<file path="src/rtl/alu_result_fifo.sv">
// Capture FIFO behind the 4-bit ALU: buffers {zero, carry, result} entries.
// Define ALU_FIFO_STATS_EN to build the saturating carry/zero event counters.
module alu_result_fifo #(
    parameter int DEPTH = 4,
    parameter int CNT_W = 8
) (
    input  logic                   clk,
    input  logic                   rst_n,
    input  logic [7:0]             in_data,
    input  logic                   in_valid,
    output logic                   in_ready,
    output logic [5:0]             out_data,
    output logic                   out_valid,
    input  logic                   out_ready,
    input  logic                   clear,
    output logic [$clog2(DEPTH):0] count,
    output logic                   overflow,
    output logic [CNT_W-1:0]       carry_cnt,
    output logic [CNT_W-1:0]       zero_cnt
);

    localparam int AW = $clog2(DEPTH);

    logic [AW:0]   r_wr_ptr;
    logic [AW:0]   r_rd_ptr;
    logic [5:0]    r_mem [DEPTH];
    logic          r_overflow;
    logic          w_full;
    logic          w_empty;
    logic          w_push;
    logic          w_pop;
    logic          w_unused;

    assign w_unused = ^in_data[7:6];

    // Wrap bit distinguishes full from empty when the indices match
    assign w_full  = (r_wr_ptr[AW-1:0] == r_rd_ptr[AW-1:0]) &&
                     (r_wr_ptr[AW] != r_rd_ptr[AW]);
    assign w_empty = (r_wr_ptr == r_rd_ptr);

    assign in_ready  = !w_full;
    assign out_valid = !w_empty;
    assign w_push    = in_valid && !w_full;
    assign w_pop     = out_ready && !w_empty;

    assign count     = r_wr_ptr - r_rd_ptr;
    assign overflow  = r_overflow;
    assign out_data  = w_empty ? 6'd0 : r_mem[r_rd_ptr[AW-1:0]];

    always_ff @(posedge clk) begin
        if (w_push) begin
            r_mem[r_wr_ptr[AW-1:0]] <= in_data[5:0];
        end
    end

    always_ff @(posedge clk or negedge rst_n) begin
        if (!rst_n) begin
            r_wr_ptr   <= '0;
            r_rd_ptr   <= '0;
            r_overflow <= 1'b0;
        end else if (clear) begin
            r_wr_ptr   <= '0;
            r_rd_ptr   <= '0;
            r_overflow <= 1'b0;
        end else begin
            if (w_push) begin
                r_wr_ptr <= r_wr_ptr + 1'b1;
            end
            if (w_pop) begin
                r_rd_ptr <= r_rd_ptr + 1'b1;
            end
            if (in_valid && w_full) begin
                r_overflow <= 1'b1;
            end
        end
    end

`ifdef ALU_FIFO_STATS_EN
    logic [CNT_W-1:0] r_carry_cnt;
    logic [CNT_W-1:0] r_zero_cnt;

    // Counters stick at all-ones rather than wrapping
    always_ff @(posedge clk or negedge rst_n) begin
        if (!rst_n) begin
            r_carry_cnt <= '0;
            r_zero_cnt  <= '0;
        end else if (clear) begin
            r_carry_cnt <= '0;
            r_zero_cnt  <= '0;
        end else if (w_push) begin
            if (in_data[4] && (r_carry_cnt != '1)) begin
                r_carry_cnt <= r_carry_cnt + 1'b1;
            end
            if (in_data[5] && (r_zero_cnt != '1)) begin
                r_zero_cnt <= r_zero_cnt + 1'b1;
            end
        end
    end

    assign carry_cnt = r_carry_cnt;
    assign zero_cnt  = r_zero_cnt;
`else
    assign carry_cnt = '0;
    assign zero_cnt  = '0;
`endif

endmodule

</file>
<file path="config.mk">
export PLATFORM = ihp-sg13g2
export DESIGN_NAME = alu_result_fifo
export DESIGN_NICKNAME = d
export VERILOG_FILES = /design/src/rtl/alu_result_fifo.sv
export SDC_FILE = /design/constraint.sdc
export NUM_CORES = 1
export LEC_CHECK = 0
export BUFFER_PORTS_ARGS = -buffer_cell sg13g2_buf_2
export CAP_MARGIN = 20
export CORE_UTILIZATION = 50
export CTS_CLUSTER_DIAMETER = 120
export DETAILED_ROUTE_END_ITERATION = 16
export GPL_TIMING_DRIVEN = 0
export PLACE_DENSITY = 0.75
export SYNTH_ARGS = -nofsm -noshare
export SYNTH_HDL_FRONTEND = slang
export SYNTH_SLANG_ARGS = --single-unit
</file>
<file path="constraint.sdc">
create_clock -name clk -period 1.2 [get_ports clk]
set_clock_uncertainty 0.05 [all_clocks]
set_input_delay 0.36 -clock clk [delete_from_list [all_inputs] [get_ports clk]]
set_output_delay 0.36 -clock clk [all_outputs]
set_load 0.02 [all_outputs]
</file>
* After elaboration in Yosys (flattened, before gate mapping) *
Memories as Yosys holds them, arrays and structs flattened.
Cells that the tools add are included.

word-level totals
  bits in registers = 7
  memory bits (writable) = 24
  input port bits = 13
  output and inout port bits = 28
  word-level logic and storage cells = 28
  memories = 1

memories
  name   words  width  rd ports  clocked after memory_dff  write ports  RTL line  RTL
  r_mem  4      6      1         0                         1            26        logic [5:0] r_mem [DEPTH];

cells by class
  add/subtract/negate cells = 3
  equality and inequality tests = 3
  muxes and demuxes = 9
  reductions and logical operators = 9

operators by type and width
  operator             count
  $mux 3               4
  $add 3x1->3 const B  2
  $mux 6               1
  $reduce_bool 2->1    3
  $logic_and 1x1->1    4
  $mux 1               4
  $eq 3x3->1           1
  $sub 3x3->3          1
  $eq 2x2->1           1
  $logic_not 1->1      2
  $ne 1x1->1           1

* Depth between registers and ports, before layout *
Gate-level depths: netlist of run 1.

  word-level depth = 6
  gate-level depth with buffers = 6
  mapped depth without buffers = 5

* Worst setup path before layout of run 1 *
No wires, ideal clock.

  path type = flip-flop to output port
  from = reg r_rd_ptr[0]
  to = out out_data[0]
  arrival = 0.730 ns
  setup slack = 0.060 ns
  cell stages (with the launch flop) = 4
  path through = dfrbpq_1 > buf_2 > mux4_1 > and2_1

on the way
  word-level cells in the longest chain between the ends = 2

ends and longest elaborated chain
  what                                              RTL line  RTL
  start: declaration                                25        logic [AW:0] r_rd_ptr;
  start signal: assignment                          70        r_rd_ptr <= r_rd_ptr + 1'b1;
  $mem_v2 4x6 / $eq 3x3->1 (equally long branches)  --
  $mux 6 *                                          48        assign out_data = w_empty ? 6'd0 : r_mem[r_rd_ptr[AW-1:0]];
  end: declaration                                  12        output logic [5:0] out_data,

Mark *: on every way between the ends. The rest lies on a longest branch, timed or not.

* Worst setup path in the final report of run 1 *
  from = reg r_rd_ptr[0]
  to = out out_data[4]

Same word-level chain as after synthesis.

==> impl_metrics.yaml, run 1 <==
routing:
  wl_metal4_um: 237
  drt_wl_total_um: 5759
  first_iter_violations: 90
  dr_wl_metal3_um: 2394
  metal2_length_um: 3127
  drt_pass1_iterations: 4
  wire_per_inst_um: 25.83
  routed_via_density: 5.354
  ant_nets: 0
  drc: 0
  dr_total_vias: 1194
  maxUsedRoutingLayer: "Metal4"
worst_setup_path:
  cp_max_fo: 8
  cpPeakStageDelay_ps: 210
  rr_startpoint: "r_rd_ptr[1]$_DFFE_PN0P_"
  crit_buf_inv: 3
  cp_data_required_time_ps: 790
  endpoint_kind: "primary output"
  path_cells: "xnor2_1 > nand3_1 > buf_2 > buf_8 > and2_1 > buf_8"
  critPathTopFamily: "buffers and inverters"
  regToRegSetupSlack_ps: -60
  reg2regPathDepth: 8
  criticalPathCategory: "flop to primary output"
  cpMostUsedCell: "buf_8"
  crit_slowest_cell: "dfrbpq_2"
  cp-start-kind: "flop"
  worstPathArrival_ps: 1040
  reg2reg_to: "r_mem[3][5]$_DFFE_PP_"
yosys:
  netlist_top_cells_count: "dfrbpq_1, mux2_1, buf_1"
  synth_most_common_cell: "dfrbpq_1"
  synth-main-ff-cell: "dfrbpq_1"
  yosys.cell_types.count: 26
  yosys.area.top_type: "dfrbpq_1"
  ys_warn_count: 1
  synth.area.top_cells: "dfrbpq_1, mux2_1, mux4_1"
  syn-cell-area_um2: 2914
  synth.top_cell.area_share_pct: 52.12
  ys_ff_latch: 31
  synthCells: 135
  avgSynthCellArea_um2: 21.58
  yosysSeqAreaShare_pct: 52.12
placed_design:
  gp_congestion: 0.5738
  placed_area_um2: 3418
  place.detailed.hpwl_um: 3779
  portBuffers: 22
  placed_cells: 199
  place_ws_ps: -304.2
clock_network:
  cts_buffers: 9
  clockBufferDepth: 2
  clock-sinks: 31
  insertion_delay_ps: 220
  htreeDepth: 3
  cts_tree: "built"
  cts_root_buffer: "buf_4"
  path_clk_slew_ps: 40
  hold_buffers: 0
run:
  drv_cap: 0
cells_and_area:
  utilization_pct: 71.62
  diodes: 0
  fin_cells: 223
  drive_gt1_share_pct: 26.01
  fin_nets: 237
  design_area_um2: 3901
  syn_to_final_growth_pct: 33.87
die:
  ios: 41
  fp.dieH_um: 111.3
  nWellTaps: 0
  die_area_um2: 12400
  rows: 19
  die_x_um: 111.3
  start_util_pct: 53.50
  coreArea_um2: 5447
global_routing:
  grt_pass1_vias: 1251
  grt_overflow: 0
  antenna_found_initial: 0
  grt_usage_pct: 6.813
  grt_start_max_net_pins: 9
  grt_first_pass_wirelength_um: 8762
hold_path:
  hold-path-endpoint: "overflow$_DFFE_PN0P_"
  hold_depth: 2
  hold_path_class: "flop to flop"
  hold_start: "overflow$_DFFE_PN0P_"
timing:
  grt_setup_unrepaired: "yes"
  max_freq_mhz: 691.1
  relSlewSlack_pct: 92.85
  finalSetupTns_ps: -3234
  timing_hold_violations_final: 0
  tightest_slew_ps: 179.2
  min_period_ps: 1447
  setup_viol: 36
  drv_fanout: 0
  fin_ws_ps: -247.0
  whs_ps: 252.9
  min_period_over_period_pct: 120.6
  slew_violations: 0
run_status:
  status: "finished, violations left"
  violations: "negative setup slack"
power:
  total_power_mw: 2.993
  cellPowerDensity_nw_per_um2: 767.2
  ir_worst_vdd_v: 0.003453
  p_leak_nw: 127.3
worst min-delay path: cells and delay by family (launching register included):
family           cells  cell delay [ps]
flip-flops           1              180
AO/OA/AOI/OAI        1               50
AND/OR/NAND/NOR      1               40
area by class of cell:
class                   count  area, um2
plain buffers              23      217.7
clock buffers               9      130.6
multi-input cells          75       1156
clock inverters             1      5.443
flip-flops and latches     31       1530
tie cells                  40      290.3
inverters                   4      29.03
fillers                   241       1546
repair buffers             40      542.5
worst max path at each step:
stage / startpoint / endpoint / slack [ps] / cells past startpoint
after floorplan: r_rd_ptr[0]$_DFFE_PN0P_ / out_data[0] / 60 / 3
after global placement: in_valid / r_mem[3][2]$_DFFE_PP_ / -80 / 4
after detailed placement: r_rd_ptr[0]$_DFFE_PN0P_ / out_data[4] / -300 / 5
after CTS: r_rd_ptr[0]$_DFFE_PN0P_ / out_data[4] / -210 / 6
after global routing: r_rd_ptr[1]$_DFFE_PN0P_ / out_data[4] / -320 / 6
final: r_rd_ptr[0]$_DFFE_PN0P_ / out_data[4] / -250 / 6
state kept, by name, summed over array words and instances, names as in the netlist:
name and count:
r_mem 24, r_rd_ptr 3, r_wr_ptr 3, overflow 1
cell usage in the layout, fill, tap and decap left out:
master / n
nand4_1: 3
inv_2: 1
inv_4: 1
a21oi_1: 3
buf_4: 11
and4_2: 1
mux4_1: 6
dfrbpq_2: 6
buf_2: 21
mux2_1: 28
tielo: 16
buf_8: 13
xor2_1: 2
o21ai_1: 2
tiehi: 24
and2_1: 6
inv_1: 3
dfrbpq_1: 25
buf_1: 26
nor2_2: 1
nor2b_1: 4
xnor2_1: 4
nor3_2: 1
and3_2: 1
buf_16: 1
nand2_1: 3
a21o_1: 1
nor2_1: 5
nand2b_1: 1
nand3_1: 3
per-layer routing:
layer   track usage [%]  vias up
Metal1                -      617
Metal2            18.32      533
Metal3            9.585       44
Metal4           0.5445        0
Metal5                0        -
cells by family (layout without fill, tap and decap cells):
| group | count (synthesis) | after routing | synth area share, % |
|---|---|---|---|
| muxes | 34 | 34 | 25.28 |
| DFF | 31 | 31 | 52.12 |
| and+or+nand+nor | 29 | 29 | 9.278 |
| buffers and inverters | 27 | 77 | 7.846 |
| AOI/OAI and AO/OA | 6 | 6 | 1.993 |
| xor gates and xnor gates | 6 | 6 | 2.989 |
| other | 2 | 40 | 0.4981 |
power breakdown:
group,switching (mW),internal (mW)
Combinational,0.283,0.430
Sequential,0.0758,1.68
Clock,0.245,0.276
repair_timing:
| item | CTS | global route |
|---|---|---|
| resized for setup | 22 | 10 |
| pin swaps | 10 | 6 |
| setup buffers | 12 | 2 |
| setup endpoints to repair | 25 | 37 |
(Power assumes the default switching activity.)
==> run 2, diff against run 1 <==
--- a/config.mk
+++ b/config.mk
@@ -7,11 +7,11 @@
 export LEC_CHECK = 0
 export BUFFER_PORTS_ARGS = -buffer_cell sg13g2_buf_2
 export CAP_MARGIN = 20
-export CORE_UTILIZATION = 50
+export CORE_UTILIZATION = 49
 export CTS_CLUSTER_DIAMETER = 120
 export DETAILED_ROUTE_END_ITERATION = 16
 export GPL_TIMING_DRIVEN = 0
-export PLACE_DENSITY = 0.75
+export PLACE_DENSITY = 0.77
 export SYNTH_ARGS = -nofsm -noshare
 export SYNTH_HDL_FRONTEND = slang
 export SYNTH_SLANG_ARGS = --single-unit
==> constraint.sdc (replaced) <==
create_clock -name clk -period 1.25 [get_ports clk]
set_clock_uncertainty 0.05 [all_clocks]
set_input_delay 0.375 -clock clk [delete_from_list [all_inputs] [get_ports clk]]
set_output_delay 0.375 -clock clk [all_outputs]
set_load 0.02 [all_outputs]
==> impl_metrics.yaml, run 2 (synthesis gave the netlist of run 1 again) <==
run_status:
  status: "finished, violations left"
  violations: "negative setup slack"
die:
  rows: 20
  coreArea_um2: 5806
  start_util_pct: 50.19
  nWellTaps: 0
  ios: 41
  die_area_um2: 12570
  die_x_um: 112.1
  fp.dieH_um: 112.1
power:
  cellPowerDensity_nw_per_um2: 733.6
  ir_worst_vdd_v: 0.003766
  total_power_mw: 2.870
  p_leak_nw: 147.7
hold_path:
  hold_depth: 2
  hold-path-endpoint: "overflow$_DFFE_PN0P_"
  hold_start: "overflow$_DFFE_PN0P_"
  hold_path_class: "flop to flop"
routing:
  routed_via_density: 5.225
  dr_wl_metal3_um: 2383
  drt_wl_total_um: 5470
  first_iter_violations: 67
  drc: 0
  metal2_length_um: 3013
  wire_per_inst_um: 24.64
  wl_metal4_um: 73
  dr_total_vias: 1160
  maxUsedRoutingLayer: "Metal4"
  ant_nets: 0
  drt_pass1_iterations: 4
timing:
  min_period_over_period_pct: 114.1
  max_freq_mhz: 701.1
  tightest_slew_ps: 169.8
  grt_setup_unrepaired: "yes"
  min_period_ps: 1426
  fin_ws_ps: -176.3
  drv_fanout: 0
  setup_viol: 11
  relSlewSlack_pct: 93.23
  timing_hold_violations_final: 0
  slew_violations: 0
cells_and_area:
  final_cell_mix: "mux2_1, buf_1, dfrbpq_1, tiehi, buf_2"
  fin_nets: 236
  syn_to_final_growth_pct: 34.25
  diodes: 0
  drive_gt1_share_pct: 25.68
  utilization_pct: 67.38
  final_common_cell: "mux2_1"
  largest_reg_flops: 24
clock_network:
  clock-sinks: 31
  cts_tree: "built"
  path_clk_slew_ps: 40
  hold_buffers: 0
  cts_root_buffer: "buf_4"
  insertion_delay_ps: 220
  cts_buffers: 9
  clockBufferDepth: 2
  htreeDepth: 3
worst_setup_path:
  reg2regPathDepth: 8
  endpoint_kind: "primary output"
  cp_max_fo: 8
  cp_data_required_time_ps: 830
  regToRegSetupSlack_ps: 10
  rr_startpoint: "r_rd_ptr[0]$_DFFE_PN0P_"
  cpPeakStageDelay_ps: 210
  reg2reg_to: "r_mem[2][2]$_DFFE_PP_"
  path_cells: "xnor2_1 > nand3_1 > buf_2 > buf_8 > and2_2 > buf_8"
  worstPathArrival_ps: 1000
  criticalPathCategory: "flop to primary output"
  crit_slowest_cell: "dfrbpq_2"
  cpMostUsedCell: "buf_8"
  cp-start-kind: "flop"
global_routing:
  grt_pass1_vias: 1210
  grt_overflow: 0
  grt_start_max_net_pins: 9
  antenna_found_initial: 0
  grt_first_pass_wirelength_um: 8236
  grt_usage_pct: 6.269
placed_design:
  place.detailed.hpwl_um: 3859
  portBuffers: 22
  gp_congestion: 0.4765
run:
  drv_cap: 0
## run 2: cell count changes in the layout (fill, tap and decap cells not counted)
| cell | before | now |
|---|---|---|
| nor2_1 | 5 | 6 |
| buf_2 | 21 | 20 |
| nor2_2 | 1 | 0 |
| and2_2 | 0 | 1 |
| buf_8 | 13 | 12 |
| buf_16 | 1 | 2 |
| and2_1 | 6 | 5 |
## run 2: power breakdown
part	switching, mW	internal [mW]
Combinational	0.265	0.414
Clock	0.237	0.265
Sequential	0.0744	1.62
## run 2: stage by stage
stage	hold slack (ps)	setup TNS, ps	instance area, um2	setup WS [ps]	std cells
after floorplan	248.6	0	3190	95.18	173
after global routing	253.0	-3179	3912	-297.0	222
after detailed placement	224.9	-1792	3418	-279.2	199
final	230.3	-1375	3912	-176.3	222
after CTS	235.1	-1465	3803	-194.8	219
after global placement	221.2	-444.6	3389	-41.71	195
## run 2: layout make-up
class	instances	area [um2]
Inverter	4	29.03
Clock inverter	1	5.443
Buffer	22	208.7
Fill cell	282	1894
Multi-Input combinational cell	75	1154
Timing Repair Buffer	40	564.3
Sequential cell	31	1530
Tie cell	40	290.3
Clock buffer	9	130.6
## run 2: worst max-delay path: cells and delay by family (launching register included)
family | cells | cell delay [ps]
buffers and inverters | 3 | 260
DFF | 1 | 210
and+or+nand+nor | 2 | 200
xor gates and xnor gates | 1 | 120
## run 2: layer usage
metal	track usage [%]	vias to the layer above
Metal1	-	618
Metal2	16.53	528
Metal3	9.428	14
Metal4	0	0
Metal5	0	-
## run 2: what timing repair did
item / CTS / global route
hold endpoints to repair: 0 / 0
setup buffers: 10 / 7
resized for setup: 24 / 12
pin swaps: 8 / 7
endpoints found under the setup margin: 17 / 29
cloned: 0 / 0
## run 2: how the worst max path moves through the flow
stage	startpoint	end	slack, ps	depth (start not counted)
6_report	r_rd_ptr[1]$_DFFE_PN0P_	out_data[5]	-180	6
3_5_place_dp	r_rd_ptr[0]$_DFFE_PN0P_	out_data[5]	-280	5
3_3_place_gp	r_rd_ptr[0]$_DFFE_PN0P_	out_data[5]	-40	4
2_1_floorplan	r_rd_ptr[0]$_DFFE_PN0P_	out_data[0]	100	3
4_1_cts	r_rd_ptr[0]$_DFFE_PN0P_	out_data[5]	-190	6
5_1_grt	r_rd_ptr[1]$_DFFE_PN0P_	out_data[5]	-300	6
==> run 3, diff against run 2 <==
--- a/config.mk
+++ b/config.mk
@@ -11,7 +11,7 @@
 export CTS_CLUSTER_DIAMETER = 120
 export DETAILED_ROUTE_END_ITERATION = 16
 export GPL_TIMING_DRIVEN = 0
-export PLACE_DENSITY = 0.77
+export PLACE_DENSITY = 0.8
 export SYNTH_ARGS = -nofsm -noshare
 export SYNTH_HDL_FRONTEND = slang
 export SYNTH_SLANG_ARGS = --single-unit
==> impl_metrics.yaml, run 3 (synthesis gave the netlist of run 1 again) <==
run_status:
  status: "finished, violations left"
  violations: "negative setup slack"
worst_setup_path:
  cp-start-kind: "flop"
  criticalPathCategory: "flop to primary output"
  cpMostUsedCell: "buf_8"
  crit_slowest_cell: "dfrbpq_2"
  cp_max_fo: 7
  crit_buf_inv: 3
  worstPathArrival_ps: 1010
  cpPeakStageDelay_ps: 210
  critPathTopFamily: "buffers and inverters"
  endpoint_kind: "primary output"
  cp_data_required_time_ps: 830
  path_cells: "xnor2_1 > nand3_1 > buf_2 > buf_8 > and2_1 > buf_8"
die:
  rows: 20
  coreArea_um2: 5806
  fp.dieH_um: 112.1
  nWellTaps: 0
  die_x_um: 112.1
  ios: 41
  die_area_um2: 12570
  start_util_pct: 50.19
timing:
  relSlewSlack_pct: 93.13
  max_freq_mhz: 695.8
  fin_ws_ps: -187.3
  timing_hold_violations_final: 0
  min_period_over_period_pct: 115.0
  drv_fanout: 0
  finalSetupTns_ps: -2433
  slew_violations: 0
  tightest_slew_ps: 172.3
  min_period_ps: 1437
  grt_setup_unrepaired: "yes"
  setup_viol: 36
run:
  drv_cap: 0
placed_design:
  placed_cells: 199
  place.detailed.hpwl_um: 3871
  portBuffers: 22
  placed_area_um2: 3418
  gp_congestion: 0.4848
routing:
  drt_pass1_iterations: 4
  first_iter_violations: 64
  routed_via_density: 5.177
  dr_total_vias: 1170
  drt_wl_total_um: 5483
  drc: 0
  ant_nets: 0
  wire_per_inst_um: 24.26
clock_network:
  cts_buffers: 9
  hold_buffers: 0
  cts_root_buffer: "buf_4"
  path_clk_slew_ps: 40
  cts_tree: "built"
  htreeDepth: 3
  insertion_delay_ps: 220
  clock-sinks: 31
  clockBufferDepth: 2
hold_path:
  hold_path_class: "flop to flop"
cells_and_area:
  largest_reg_flops: 24
  final_common_cell: "mux2_1"
  fin_cells: 226
  final_cell_mix: "mux2_1, buf_1, dfrbpq_1, tiehi, buf_2"
  syn_to_final_growth_pct: 37.05
  drive_gt1_share_pct: 26.99
  fin_nets: 240
  diodes: 0
  design_area_um2: 3993
power:
  p_leak_nw: 143.3
  total_power_mw: 2.935
  ir_worst_vdd_v: 0.004373
  cellPowerDensity_nw_per_um2: 734.9
global_routing:
  grt_usage_pct: 6.593
  antenna_found_initial: 0
  grt_overflow: 0
  grt_start_max_net_pins: 9
  grt_first_pass_wirelength_um: 8668
  grt_pass1_vias: 1293
==> run 3: cell types whose count changed in the layout (fill, tap and decap cells not counted) <==
cell / change
buf_8: +3
buf_1: +1
nor2_1: -1
nor2_2: +1
==> run 3: report_power, final <==
part	internal [mW]	total [mW]	switching, mW
combinational	0.474	0.754	0.280
clock	0.265	0.494	0.229
sequential	1.62	1.69	0.0720
total	2.35	2.93	0.580
==> run 3: metrics by stage <==
stage	worst slack, ps	hold WS (ps)	util (%)
6_report	-187.3	244.2	68.78
5_1_grt	-255.1	269.0	68.78
4_1_cts	-183.2	245.1	67.28
3_5_place_dp	-284.7	233.6	58.88
3_3_place_gp	-40.80	219.9	58.38
2_1_floorplan	95.18	248.6	-
==> run 3: final timing paths <==
path / startpoint / end / slack [ps] / depth (start not counted)
max: r_rd_ptr[0]$_DFFE_PN0P_ / out_data[2] / -190 / 6
min: overflow$_DFFE_PN0P_ / overflow$_DFFE_PN0P_ / 240 / 2
max reg2reg: r_rd_ptr[0]$_DFFE_PN0P_ / r_mem[1][0]$_DFFE_PP_ / -40 / 9
min reg2reg: overflow$_DFFE_PN0P_ / overflow$_DFFE_PN0P_ / 240 / 2
max in group asynchronous: rst_n / r_rd_ptr[2]$_DFFE_PN0P_ / 770 / 1
min in group asynchronous: rst_n / r_rd_ptr[0]$_DFFE_PN0P_ / 360 / 1
==> run 3: worst reg2reg max path: stages (launching register included) <==
cell	delay (ps)
dfrbpq_2	210
xnor2_1	120
buf_1	100
buf_2	70
and3_2	150
inv_4	40
buf_8	80
nand4_1	40
buf_4	140
mux2_1	170
==> run 3: cell type report <==
type	count	area, um2
buffer	23	217.7
sequential	31	1530
timing repair buffer	43	633.2
fill	276	1813
multi-input combinational	75	1158
tie	40	290.3
clock buffer	9	130.6
clock inverter	1	5.443
inverter	4	29.03
==> run 3: what timing repair did <==
| item | in CTS | in global routing |
|---|---|---|
| pin swaps | 10 | 5 |
| setup endpoints to repair | 18 | 37 |
| setup buffers | 16 | 3 |
| gates resized for setup | 28 | 13 |
==> run 3: per-layer routing <==
metal,up-vias,GRT usage (%),routed length (um)
Metal5,-,0,0
Metal4,0,0.5010,179
Metal2,510,17.30,3046
Metal3,33,9.603,2258
Metal1,627,-,-
